===== src/rtl/disp_share_arbiter_if.sv =====
// disp_share_arbiter_if: request/frame inputs and grant/digit outputs of the display-share arbiter
interface disp_share_arbiter_if;
  logic [3:0] req;
  logic [19:0] frame0, frame1, frame2, frame3;
  logic [3:0] grant;
  logic [4:0] disp0, disp1, disp2, disp3;
  logic busy;
  modport master (
    output req, frame0, frame1, frame2, frame3,
    input grant, disp0, disp1, disp2, disp3, busy
  );
  modport slave (
    input req, frame0, frame1, frame2, frame3,
    output grant, disp0, disp1, disp2, disp3, busy
  );
endinterface


===== src/rtl/disp_share_arbiter.sv =====
// disp_share_arbiter: round-robin, hold-timed sharing of one 4-digit display among 4 requesters
// Optional DISP_ARB_PRIORITY_EN: requester 0 preempts and keeps the display while it requests.
module disp_share_arbiter #(
  parameter int NBITS_HOLD = 26,
  parameter int HOLD = 50_000_000,
  parameter logic [4:0] BLANK_CODE = 5'h1F
) (
  input logic clk,
  input logic rst,
  disp_share_arbiter_if.slave bus
);
  typedef enum logic {IDLE, SHOW} state_t;
  localparam logic [NBITS_HOLD-1:0] HMAX = NBITS_HOLD'(HOLD - 1);
  localparam logic [NBITS_HOLD-1:0] ONE = NBITS_HOLD'(1);
  state_t state, state_n;
  logic [3:0] grant, grant_n, mreq;
  logic [1:0] last, last_n, win, tgt, k;
  logic [NBITS_HOLD-1:0] cnt, cnt_n;
  logic found, own, take, drop;
  logic [19:0] frame_n;
  logic [4:0] disp [4];
  always_comb begin
    mreq = bus.req & ~grant;
    own = |(bus.req & grant);
    win = last;
    found = 1'b0;
    k = '0;
    // search starts one past the last owner; the owner itself is masked out
    for (int i = 1; i <= 4; i++) begin
      k = last + 2'(i);
      if (!found && mreq[k]) begin
        win = k;
        found = 1'b1;
      end
    end
    state_n = state;
    grant_n = grant;
    last_n = last;
    cnt_n = cnt;
    take = 1'b0;
    drop = 1'b0;
    tgt = win;
    if (state == IDLE) begin
      take = found;
`ifdef DISP_ARB_PRIORITY_EN
      tgt = bus.req[0] ? 2'd0 : win;
`endif
    end
`ifdef DISP_ARB_PRIORITY_EN
    else if (bus.req[0] && !grant[0]) begin
      take = 1'b1;
      tgt = 2'd0;
    end
    else if (grant[0] && own) cnt_n = (cnt == HMAX) ? '0 : cnt + ONE;
`endif
    else if (!own) begin
      take = found;
      drop = !found;
    end
    else if (cnt == HMAX) begin
      take = found;
      cnt_n = '0;
    end
    else cnt_n = cnt + ONE;
    if (take) begin
      state_n = SHOW;
      grant_n = 4'b0001 << tgt;
      last_n = tgt;
      cnt_n = '0;
    end
    if (drop) begin
      state_n = IDLE;
      grant_n = '0;
      cnt_n = '0;
    end
    frame_n = last_n == 2'd0 ? bus.frame0 :
              last_n == 2'd1 ? bus.frame1 :
              last_n == 2'd2 ? bus.frame2 : bus.frame3;
  end
  always_ff @(posedge clk) begin
    if (rst) begin
      state <= IDLE;
      grant <= '0;
      cnt <= '0;
      last <= 2'd3;
      for (int i = 0; i < 4; i++) disp[i] <= BLANK_CODE;
    end else begin
      state <= state_n;
      grant <= grant_n;
      cnt <= cnt_n;
      last <= last_n;
      for (int i = 0; i < 4; i++) disp[i] <= |grant_n ? frame_n[5*i +: 5] : BLANK_CODE;
    end
  end
  assign bus.grant = grant;
  assign bus.busy = |grant;
  assign bus.disp0 = disp[0];
  assign bus.disp1 = disp[1];
  assign bus.disp2 = disp[2];
  assign bus.disp3 = disp[3];
endmodule


===== src/flat_wrapper.sv =====
// flat-port wrapper written by rule: the top's interface ports become plain ports
module disp_share_arbiter_flat 
#(
  parameter int NBITS_HOLD = 26,
  parameter int HOLD = 50_000_000,
  parameter logic [4:0] BLANK_CODE = 5'h1F
)
  (clk, rst, bus_req, bus_frame0, bus_frame1, bus_frame2, bus_frame3, bus_grant, bus_disp0, bus_disp1, bus_disp2, bus_disp3, bus_busy);
  disp_share_arbiter_if bus_i ();
  input logic clk;
  input logic rst;
  input wire logic [$bits(bus_i.req)-1:0] bus_req;
  input wire logic [$bits(bus_i.frame0)-1:0] bus_frame0;
  input wire logic [$bits(bus_i.frame1)-1:0] bus_frame1;
  input wire logic [$bits(bus_i.frame2)-1:0] bus_frame2;
  input wire logic [$bits(bus_i.frame3)-1:0] bus_frame3;
  output wire logic [$bits(bus_i.grant)-1:0] bus_grant;
  output wire logic [$bits(bus_i.disp0)-1:0] bus_disp0;
  output wire logic [$bits(bus_i.disp1)-1:0] bus_disp1;
  output wire logic [$bits(bus_i.disp2)-1:0] bus_disp2;
  output wire logic [$bits(bus_i.disp3)-1:0] bus_disp3;
  output wire logic [$bits(bus_i.busy)-1:0] bus_busy;
  assign bus_i.req = bus_req;
  assign bus_i.frame0 = bus_frame0;
  assign bus_i.frame1 = bus_frame1;
  assign bus_i.frame2 = bus_frame2;
  assign bus_i.frame3 = bus_frame3;
  assign bus_grant = bus_i.grant;
  assign bus_disp0 = bus_i.disp0;
  assign bus_disp1 = bus_i.disp1;
  assign bus_disp2 = bus_i.disp2;
  assign bus_disp3 = bus_i.disp3;
  assign bus_busy = bus_i.busy;
  disp_share_arbiter #(.NBITS_HOLD(NBITS_HOLD), .HOLD(HOLD), .BLANK_CODE(BLANK_CODE)) u_core (.clk(clk), .rst(rst), .bus(bus_i));
endmodule

===== config.mk =====
export PLATFORM = ihp-sg13g2
export DESIGN_NAME = disp_share_arbiter_flat
export DESIGN_NICKNAME = d
export VERILOG_FILES = /design/src/rtl/disp_share_arbiter_if.sv /design/src/rtl/disp_share_arbiter.sv /design/src/flat_wrapper.sv
export SDC_FILE = /design/constraint.sdc
export NUM_CORES = 1
export LEC_CHECK = 0
export BUFFER_PORTS_ARGS = -buffer_cell sg13g2_buf_4
export CORE_AREA = 24 24 111 177
export CTS_BUF_LIST = sg13g2_buf_4 sg13g2_buf_8 sg13g2_buf_16
export DETAILED_ROUTE_END_ITERATION = 8
export DIE_AREA = 0 0 135 201
export HOLD_SLACK_MARGIN = 0.05
export PLACE_DENSITY = 0.79
export REMOVE_ABC_BUFFERS = 1
export SETUP_SLACK_MARGIN = 0.02
export SYNTH_ARGS = -nofsm -noshare
export SYNTH_HDL_FRONTEND = slang
export SYNTH_SLANG_ARGS = --single-unit

===== constraint.sdc =====
create_clock -name clk -period 2.3 [get_ports clk]
set_clock_uncertainty 0.05 [all_clocks]
set_input_delay 0.115 -clock clk [delete_from_list [all_inputs] [get_ports clk]]
set_output_delay 0.115 -clock clk [all_outputs]
set_load 0.1 [all_outputs]

# Word-level counts from Yosys, hierarchy flattened
# Memory sizes are Yosys's and may differ from the RTL's.
# Cells that the tools add are included.
# totals
regBits	33
ram_bits	20
in_bits	86
mem_count	1
# op_classes
n_addsub	4
order_cmp	4
n_eq_ne	3
shifts	1
mux	39
bitwise	7
reduce_logical	14
# mem_list
name	words	width	read_ports	rd_ports_with_merged_regs	wr	line_no	rtl
u_core.disp	4	5	4	0	4	disp_share_arbiter.sv:21	logic [4:0] disp [4];
# ops
op	n
two-way mux 20 bit	3
two-way mux 5 bit	8
adder 26 x 1 -> 26 bit, second input constant	1
equality test 26 bit, second input constant	1
two-way mux 26 bit	1
two-way mux 1 bit	16
< comparator 2 x 3 -> 1 bit, second input constant	4
OR reduction 4 bit	3
two-way mux 2 bit	5
bitwise AND 4 bit	2
binary-select mux 1 bit (select 2 bit)	4
two-way mux 4 bit	2
adder 2 bit, second input constant	2
logical NOT 1 bit	4
NOT 4 bit	1
OR 1 bit	4
<< shifter 1 x 2 -> 4 bit, first input constant	1
logical AND 1 bit	3
OR reduction 3 bit	1
adder 2 x 1 -> 2 bit, second input constant	1
equality test 2 x 1 -> 1 bit, second input constant	1
equality test 2 bit, second input constant	1
logical NOT 2 bit	1
AND reduction 2 bit	1
OR reduction 2 bit	1

# Logic depth before layout (Yosys ltp)
# Gate-level depths: netlist of the first run.
# logic_depth
ltp_word	24
depth_mapped	9

# Worst setup path before layout of the first run
# No wires, ideal clock.
# synth_path
path_type	reg2reg
start	reg u_core.grant[0] (netlist: u_core.bus.grant[0])
end	mem u_core.disp[1][0]
setup_time_ns	0.119
t_arrival_ns	1.661
required_time_ns	2.131
setup_slack_ns	0.470
path_stages_with_launch	9
period_less_slack_ns	1.830
cell_sequence	dfrbpq_1 a22oi_1 a21oi_2 a21oi_2 mux2_2 buf_8 buf_16 mux4_1 or2_1
# synth_rtl
element	line_no	rtl
start: declaration	disp_share_arbiter.sv:16	logic [3:0] grant, grant_n, mreq;
start signal: assignment	disp_share_arbiter.sv:89	grant <= grant_n;
end: declaration	disp_share_arbiter.sv:21	

==> results of run 1 <==
cells in the final DEF, fill, tap and decap left out, types with 8 or more instances in the layout:
cell	synthesis	layout
a21oi_1	20	20
a221oi_1	13	13
a22oi_1	10	10
buf_1	10	18
buf_4	1	110
buf_8	2	9
dfrbpq_1	53	53
inv_1	36	39
mux2_1	13	13
nand2_1	31	31
nand3_1	8	8
nand4_1	8	8
nor2_1	38	38
o21ai_1	25	25
or2_1	10	10
tiehi	1	53
state kept, by name, indices dropped and copies added (netlist names):
| register | count |
|---|---|
| u_core.bus.grant | 4 |
| u_core.state | 1 |
| u_core.last | 2 |
| u_core.disp | 20 |
| u_core.cnt | 26 |
through the flow:
| step | worst slack (ps) | instance area (sq um) | total power (W) |
|---|---|---|---|
| detailed placement | 295 | 7610 | 0.00364 |
| CTS | 279 | 7850 | 0.00416 |
| floorplan | 199 | 5870 | 0.00304 |
| finish | 280 | 7850 | 0.00413 |
| global placement | 356 | 7610 | 0.00361 |
| global route | 143 | 7850 | 0.00431 |
routing by layer:
metal / vias to the layer above / part of all wire (%) / track usage (%) / wire (um)
Metal5: - / 0 / 0 / 0
Metal4: 0 / 3.4 / 0.238 / 456
Metal3: 75 / 45 / 10.8 / 6010
Metal2: 1232 / 52 / 17.5 / 7000
Metal1: 1550 / - / - / -
area by class of cell:
cell class / instances / share of cell area (%)
Sequential cell: 53 / 33.1
Multi-Input combinational cell: 240 / 34.3
Tie cell: 53 / 4.90
Timing Repair Buffer: 130 / 22.3
Inverter: 36 / 2.49
Clock buffer: 9 / 2.70
Clock inverter: 3 / 0.208
kinds of logic (layout without fill, tap and decap cells):
| group | Yosys count | in the layout |
|---|---|---|
| other | 1 | 53 |
| buffers and inverters | 53 | 178 |
| XOR/XNOR | 14 | 14 |
| multiplexers | 24 | 24 |
| AO/OA/AOI/OAI | 73 | 73 |
| flip-flops | 53 | 53 |
| AND/OR/NAND/NOR | 129 | 129 |
worst reg2reg max path, stage by stage, from the launching register on:
cell and delay (ps):
dfrbpq_1 220, nand4_1 210, nor4_2 170, nand4_1 240, a21oi_2 190, mux2_2 230, buf_2 220, mux4_1 270
or2_1 100
worst paths after layout:
check | slack, ps | cells after the start | startpoint | end
worst max register to register | 280 | 8 | u_core.cnt[13] | u_core.disp[3][0]
worst min register to register | 250 | 2 | u_core.cnt[16] | u_core.cnt[16]
worst min-delay path | 110 | 3 | bus_frame1[4] | u_core.disp[0][4]
worst max-delay path | 280 | 8 | u_core.cnt[13] | u_core.disp[3][0]
cells in the mapped netlist:
cell	number	area share [%]
dfrbpq_1	53	46
nor2_1	38	4.8
inv_1	36	3.4
nand2_1	31	3.9
o21ai_1	25	4.0
a21oi_1	20	3.2
a221oi_1	13	3.3
mux2_1	13	4.1
a22oi_1	10	1.9
buf_1	10	1.3
or2_1	10	1.6
nand3_1	8	1.3
nand4_1	8	1.5
mux4_1	7	4.7
xnor2_1	7	1.8
xor2_1	7	1.8
and2_1	6	0.95
and4_1	5	1.3
nor2b_1	5	0.80
mux2_2	4	1.4
nand2b_1	4	0.64
nand3b_1	4	0.89
a21o_1	3	0.67
buf_2	3	0.48
a21oi_2	2	0.51
and3_1	2	0.45
buf_8	2	0.83
nor4_1	2	0.38
buf_16	1	0.80
buf_4	1	0.25
nor2_2	1	0.19
nor3_1	1	0.16
nor4_2	1	0.38
or2_2	1	0.19
or3_1	1	0.22
or4_1	1	0.25
tiehi	1	0.13
power groups by stage:
stage	sequential, W	combinational (W)	clock (W)
after floorplan	0.00209	0.000955	0
after global placement	0.00156	0.00204	0
after detailed placement	0.00157	0.00207	0
after CTS	0.00156	0.00207	0.000526
after global routing	0.00157	0.00219	0.000557
final	0.00155	0.00207	0.000510
==> flow_summary.yaml, run 1 <==
power:
  vdd_ir_drop_max_mv: 5.30
  leakagePower_nw: 362
  power_density_nw_per_um2: 526
  switching_share_pct: 37.5
  pwr-share-seq_pct: 37.6
  power_frac_clock_pct: 12.3
  netSwitchingPower_w: 0.00155
  comb_power_share_pct: 50.0
  p_int_w: 0.00258
sta:
  max_freq_ghz: 0.495
  setup_viol: 0
  drv_fanout: 0
  rsz0062_at_grt: "false"
  worst_pin_slew_ps: 311
  hold_ws_ps: 111
  finalCriticalPeriod_ps: 2020
  slew_headroom_pct: 87.6
  fin_setup_tns_ps: 0
  hold_violations: 0
  finalCritPeriodShare_pct: 87.8
  slew_violations: 0
grt:
  grt_max_degree: 9
  antenna_found_initial: 0
  grt_use_total_pct: 6.94
  grt_pass1_vias: 2863
  grt_pass1_wl_um: 20200
  overflow: 0
detailed_routing:
  wirelength_um: 13500
  wl_per_cell_um: 25.7
  drc_errors: 0
  vias: 2857
  vias_per_cell: 5.45
  drt_iter0_drc: 132
  dr.pass1.iters: 4
  ant_nets: 0
cells_and_area:
  fillCellCount: 684
  drive_gt1_share_pct: 24.6
  ff_latch_area_sq_um: 2600
  post-route-util_pct: 61.3
  diodes: 0
  multi_input_area_sq_um: 2700
  syn2layout_area_growth_pct: 37.7
  nNetsFinal: 609
  final_cells: 524
yosys:
  netlist_area_sq_um: 5700
  synth_area_per_cell_sq_um: 16.4
  muxShareOfSynthArea_pct: 10.2
  synth_compound_area_share_pct: 13.5
  synth-seq-cells: 53
  synth_warnings: 1
  synth_cells: 347
  synth_comb_area_leader: "simple AND/OR/NAND/NOR gates"
  synth_xor_area_share_pct: 3.56
  synth_simple_gate_area_share_pct: 20.0
  yosysSeqAreaShare_pct: 45.5
  ys_types: 37
die:
  chipHeight_um: 201
  start_util_pct: 44.5
  die_w_um: 135
  rows: 39
  dieArea_sq_um: 27100
  io_pins: 111
  core_area_sq_um: 12800
  tap_cells: 0
cts:
  cts_hold_buf: 1
  htree_levels: 3
  clk_pin_slew_worst_paths_ps: 30
  tritoncts: "built"
  post_cts_resized: 0
  cts.sink_count: 53
  cts_setup_buffers: 0
  clockBufferDepth: 2
  clock_latency_ps: 180
  cts_buffers: 9
  cts_root_buffer: "buf_8"
worst_setup_path:
  path_cells: "nand4_1 > nor4_2 > nand4_1 > a21oi_2 > mux2_2 > buf_2 > mux4_1 > or2_1"
  cp.required_ps: 2310
  critPathMaxStageDelay_ps: 270
  path_max_fanout: 8
  crit_type: "reg2reg"
  crit_arrival_ps: 2030
  worst_path_most_repeated_cell: "nand4_1"
  critPathLaunchType: "register"
  slowest_stage: "mux4_1"
  critPathCaptureType: "register"
  cp_num_buf_inv: 1
  crit_family: "simple AND/OR/NAND/NOR gates"
placed_design:
  finalWeightedCongestion: 0.605
  detailed_place_hpwl_um: 11600
  port_buffers: 110
  dp.cells: 511
job:
  cap_viol_max_count: 0
status:
  outcome: "finished clean"
worst_hold_path:
  hold_path_class: "in2reg"
Power figures use the tool's default switching activity.
==> run 2: changes to the inputs <==
CORE_AREA = 22 22 109 175   (was 24 24 111 177)
DIE_AREA = 0 0 131 197   (was 0 0 135 201)
==> run 2 against run 1 <==
Compared with the run above:
- non-clock buffer count rose by 1
- maximum frequency down 1.6%
- sequential share of layout area about the same
- combinational power barely moved
- via count rose by 3.5%
- final cell count up 0.19%
- cell area barely moved
- critical endpoint is now u_core.disp[0][2]
- largest cell class unchanged
- largest power group unchanged
==> flow_summary.yaml, run 2 (synthesis gave the netlist of run 1 again) <==
status:
  outcome: "finished clean"
sta:
  drv_fanout: 0
  finalCritPeriodShare_pct: 89.3
  worst_pin_slew_ps: 332
  slew_violations: 0
  setup_viol: 0
  finalCriticalPeriod_ps: 2050
  rsz0062_at_grt: "false"
  slew_headroom_pct: 86.8
  max_freq_ghz: 0.487
  hold_violations: 0
  fin_setup_tns_ps: 0
grt:
  grt_use_total_pct: 7.44
  grt_max_degree: 9
  overflow: 0
  grt_pass1_vias: 2884
  grt_pass1_wl_um: 20600
  antenna_found_initial: 0
cells_and_area:
  drive_gt1_share_pct: 24.6
  syn2layout_area_growth_pct: 37.9
  final_common_cell: "buf_4"
  post-route-util_pct: 59.8
  diodes: 0
  largestRegisters: "u_core.cnt x26, u_core.disp x20, u_core.bus.grant x4"
  final_cell_mix: "buf_4 (110), dfrbpq_1 (53), tiehi (53)"
  nNetsFinal: 610
  regMostFlops: "u_core.cnt"
  largest_register_ffs: 26
cts:
  cts_setup_buffers: 0
  clk_pin_slew_worst_paths_ps: 30
  clockBufferDepth: 2
  htree_levels: 3
  clock_latency_ps: 180
  cts_buffers: 9
  post_cts_resized: 0
  tritoncts: "built"
  cts.sink_count: 53
  cts_root_buffer: "buf_8"
worst_setup_path:
  crit_type: "reg2reg"
  reg2reg_from: "u_core.cnt[4]"
  critPathCaptureType: "register"
  critPathMaxStageDelay_ps: 270
  critPathLaunchType: "register"
  path_cells: "nand4_1 > nor2_2 > nand4_1 > a21oi_2 > buf_1 > mux2_2 > buf_1 > a221oi_1 > o21ai_1"
  cp_num_buf_inv: 2
  crit_arrival_ps: 2050
  path_max_fanout: 8
  slowest_stage: "nand4_1"
  ff2ff_path_depth: 9
  rr_endpoint: "u_core.disp[0][2]"
  r2r_slack_ps: 250
  crit_family: "simple AND/OR/NAND/NOR gates"
  cp.required_ps: 2300
worst_hold_path:
  hold_start: "bus_frame0[7]"
  min_to: "u_core.disp[1][2]"
  hold_path_class: "in2reg"
  hold-path-cell-count: 3
detailed_routing:
  wirelength_um: 13700
  dr.pass1.iters: 4
  wl_per_cell_um: 26.1
  vias: 2956
  drt_iter0_drc: 191
  metal2Wirelength_um: 7240
  metal3_wirelength_um: 5780
  drc_errors: 0
  ant_nets: 0
  vias_per_cell: 5.63
  metal4_length_um: 667
die:
  tap_cells: 0
  die_w_um: 131
  core_area_sq_um: 13100
  dieArea_sq_um: 25800
  start_util_pct: 43.4
  chipHeight_um: 197
  rows: 40
  io_pins: 111
placed_design:
  port_buffers: 110
  detailed_place_hpwl_um: 11800
  finalWeightedCongestion: 0.629
power:
  leakagePower_nw: 379
  power_density_nw_per_um2: 528
  vdd_ir_drop_max_mv: 11.5
job:
  cap_viol_max_count: 0
[run 2: cell count changes in the layout (fill, tap and decap cells not counted), sizes merged]
cell	previous run	this run
buf	138	139
[run 2: worst min-delay path: cells and delay by family]
family / cells / cell delay [ps]
compound gates: 2 / 90
buf+inv: 1 / 60
[run 2: cell type report]
type | instances | area, sq um
fill | 708 | 5270
multi-input combinational | 240 | 2700
sequential | 53 | 2600
timing repair buffer | 131 | 1760
tie | 53 | 385
clock buffer | 9 | 212
inverter | 36 | 196
clock inverter | 3 | 16.3
[run 2: worst max-delay path by stage]
stage | start | end | cells after the start
3_3_place_gp | u_core.cnt[4] | u_core.disp[2][1] | 9
5_1_grt | u_core.cnt[4] | u_core.disp[0][2] | 9
3_5_place_dp | u_core.cnt[4] | u_core.disp[2][2] | 9
6_report | u_core.cnt[4] | u_core.disp[0][2] | 9
2_1_floorplan | u_core.bus.grant[3] | u_core.disp[1][0] | 6
4_1_cts | u_core.cnt[4] | u_core.disp[2][2] | 9
[run 2: per-layer routing]
layer | GRT usage [%] | part of all wire [%] | vias up
Metal1 | - | - | 1557
Metal2 | 19.9 | 53 | 1295
Metal3 | 10.6 | 42 | 104
Metal4 | 0.544 | 4.9 | 0
Metal5 | 0 | 0 | -
[run 2: timing repair]
| action | CTS | global route |
|---|---|---|
| endpoints found under the hold margin | 1 | 0 |
| endpoints found under the setup margin | 0 | 0 |
| hold buffers | 1 | 0 |
[run 2: per-stage QoR]
step | std cells | hold WS (ps) | worst slack (ps) | area (sq um) | power [W]
global route | 525 | 91.9 | 98.5 | 7860 | 0.00433
floorplan | 382 | 118 | 199 | 5870 | 0.00304
finish | 525 | 107 | 247 | 7860 | 0.00415
CTS | 525 | 92.9 | 275 | 7860 | 0.00417
global placement | 512 | 203 | 398 | 7620 | 0.00362
detailed placement | 512 | 209 | 297 | 7620 | 0.00365
[run 2: where the power goes]
part / internal [W] / total [W] / switching, W
clock network: 0.000292 / 0.000510 / 0.000218
logic: 0.000813 / 0.00208 / 0.00127
registers: 0.00148 / 0.00155 / 0.0000725
==> run 3: changes to the inputs <==
--- a/config.mk
+++ b/config.mk
@@ -8,6 +8,6 @@
 export BUFFER_PORTS_ARGS = -buffer_cell sg13g2_buf_4
-export CORE_AREA = 22 22 109 175
+export CORE_AREA = 18 18 105 171
 export CTS_BUF_LIST = sg13g2_buf_4 sg13g2_buf_8 sg13g2_buf_16
 export DETAILED_ROUTE_END_ITERATION = 8
-export DIE_AREA = 0 0 131 197
+export DIE_AREA = 0 0 123 189
 export HOLD_SLACK_MARGIN = 0.05
==> constraint.sdc (replaced) <==
create_clock -name clk -period 2.3 [get_ports clk]
set_clock_uncertainty 0.05 [all_clocks]
set_input_delay 0.46 -clock clk [delete_from_list [all_inputs] [get_ports clk]]
set_output_delay 0.46 -clock clk [all_outputs]
set_load 0.1 [all_outputs]
==> run 3 against run 2 <==
Compared with the run above:
- worst setup slack better by 39 ps
- global-route usage up 0.49 points
- sequential power about the same
- die area down 9.9%
- utilization up 0.21 points
- largest cell class unchanged
- highest routed layer unchanged
==> flow_summary.yaml, run 3 (synthesis gave the netlist of run 1 again) <==
status:
  outcome: "finished clean"
cts:
  cts_buffers: 9
  htree_levels: 3
  cts_root_buffer: "buf_8"
  clock_latency_ps: 170
  tritoncts: "built"
  cts.sink_count: 53
  post_cts_resized: 0
  clockBufferDepth: 2
  cts_hold_buf: 0
  cts_setup_buffers: 0
  clk_pin_slew_worst_paths_ps: 30
worst_setup_path:
  cp-endpoint: "u_core.disp[2][0]"
  r2r_slack_ps: 290
  rr_endpoint: "u_core.disp[2][0]"
  path_max_fanout: 8
  startpoint: "u_core.cnt[5]"
  crit_arrival_ps: 2010
  critPathCaptureType: "register"
  ff2ff_path_depth: 9
  cp.required_ps: 2300
  crit_type: "reg2reg"
  reg2reg_from: "u_core.cnt[5]"
  critPathLaunchType: "register"
sta:
  fin_setup_tns_ps: 0
  slew_violations: 0
  finalCritPeriodShare_pct: 87.6
  drv_fanout: 0
  finalCriticalPeriod_ps: 2010
  setup_viol: 0
  fin_ws_ps: 286
  max_freq_ghz: 0.497
  worst_pin_slew_ps: 313
  rsz0062_at_grt: "false"
  hold_violations: 0
  slew_headroom_pct: 87.5
detailed_routing:
  wirelength_um: 13000
  drc_errors: 0
  drt_iter0_drc: 178
  vias_per_cell: 5.52
  wl_per_cell_um: 24.8
  dr.pass1.iters: 4
  vias: 2890
  ant_nets: 0
die:
  io_pins: 111
  core_area_sq_um: 13100
  rows: 40
  chipHeight_um: 189
  tap_cells: 0
  start_util_pct: 43.7
  dieArea_sq_um: 23200
  die_w_um: 123
placed_design:
  dp_worst_setup_slack_ps: 318
  dpl-instance-area_sq_um: 7620
  finalWeightedCongestion: 0.601
  detailed_place_hpwl_um: 11000
  dp.cells: 512
  port_buffers: 110
cells_and_area:
  regMostFlops: "u_core.cnt"
  fillCellCount: 716
  diodes: 0
  largestRegisters: "u_core.cnt x26, u_core.disp x20, u_core.bus.grant x4"
  syn2layout_area_growth_pct: 37.6
  final_cells: 524
  final_cell_area_sq_um: 7850
  nNetsFinal: 609
  ff_latch_area_sq_um: 2600
  post-route-util_pct: 60.1
  final_common_cell: "buf_4"
  final_cell_mix: "buf_4 (110), dfrbpq_1 (53), tiehi (53)"
  multi_input_area_sq_um: 2700
  drive_gt1_share_pct: 24.6
  largest_register_ffs: 26
grt:
  grt_pass1_wl_um: 20400
  antenna_found_initial: 0
  grt_max_degree: 9
  grt_pass1_vias: 2943
  overflow: 0
  grt_use_total_pct: 7.93
power:
  leakagePower_nw: 373
  vdd_ir_drop_max_mv: 10.4
  power_density_nw_per_um2: 526
worst_hold_path:
  hold_path_class: "reg2reg"
job:
  cap_viol_max_count: 0
[run 3: changes by cell type in the layout (fill, tap and decap cells not counted)]
cell           change
dlygate4sd3_1      -1
[run 3: power breakdown]
group,internal (W),switching [W]
Sequential,0.00148,0.0000678
Combinational,0.000807,0.00126
Clock,0.000292,0.000220
Total,0.00258,0.00155
[run 3: layout make-up]
type	count	share of cell area (%)
clock inverters	3	0.208
repair buffers	130	22.2
tie cells	53	4.90
clock buffers	9	2.71
flip-flops and latches	53	33.1
inverters	36	2.50
multi-input cells	240	34.4
[run 3: routing by layer]
layer | part of all wire [%] | wire [um] | vias to the layer above | global-route usage [%]
Metal4 | 4.3 | 564 | 0 | 0
Metal5 | 0 | 0 | - | 0
Metal2 | 56 | 7240 | 1235 | 22.2
Metal1 | - | - | 1554 | -
Metal3 | 40 | 5170 | 101 | 11.0
[run 3: how the worst min path moves through the flow]
stage	startpoint	end	slack, ps	cells after the start
floorplan	u_core.cnt[16]	u_core.cnt[16]	220	2
global placement	u_core.cnt[16]	u_core.cnt[16]	230	2
detailed placement	u_core.cnt[16]	u_core.cnt[16]	240	2
CTS	u_core.cnt[16]	u_core.cnt[16]	250	2
global route	u_core.cnt[16]	u_core.cnt[16]	270	2
finish	u_core.cnt[16]	u_core.cnt[16]	240	2
[run 3: through the flow]
step                hold slack (ps)  power (W)
global placement                235    0.00360
finish                          245    0.00413
global route                    270    0.00431
floorplan                       222    0.00304
detailed placement              238    0.00363
CTS                             247    0.00415
[run 3: worst max-delay path, stage by stage (launching register included)]
cell      delay [ps]
dfrbpq_1         200
nand4_1          250
nor2_2           160
nand4_1          230
a21oi_2          140
buf_1            190
mux2_2           260
buf_1            160
a221oi_1         180
o21ai_1           80
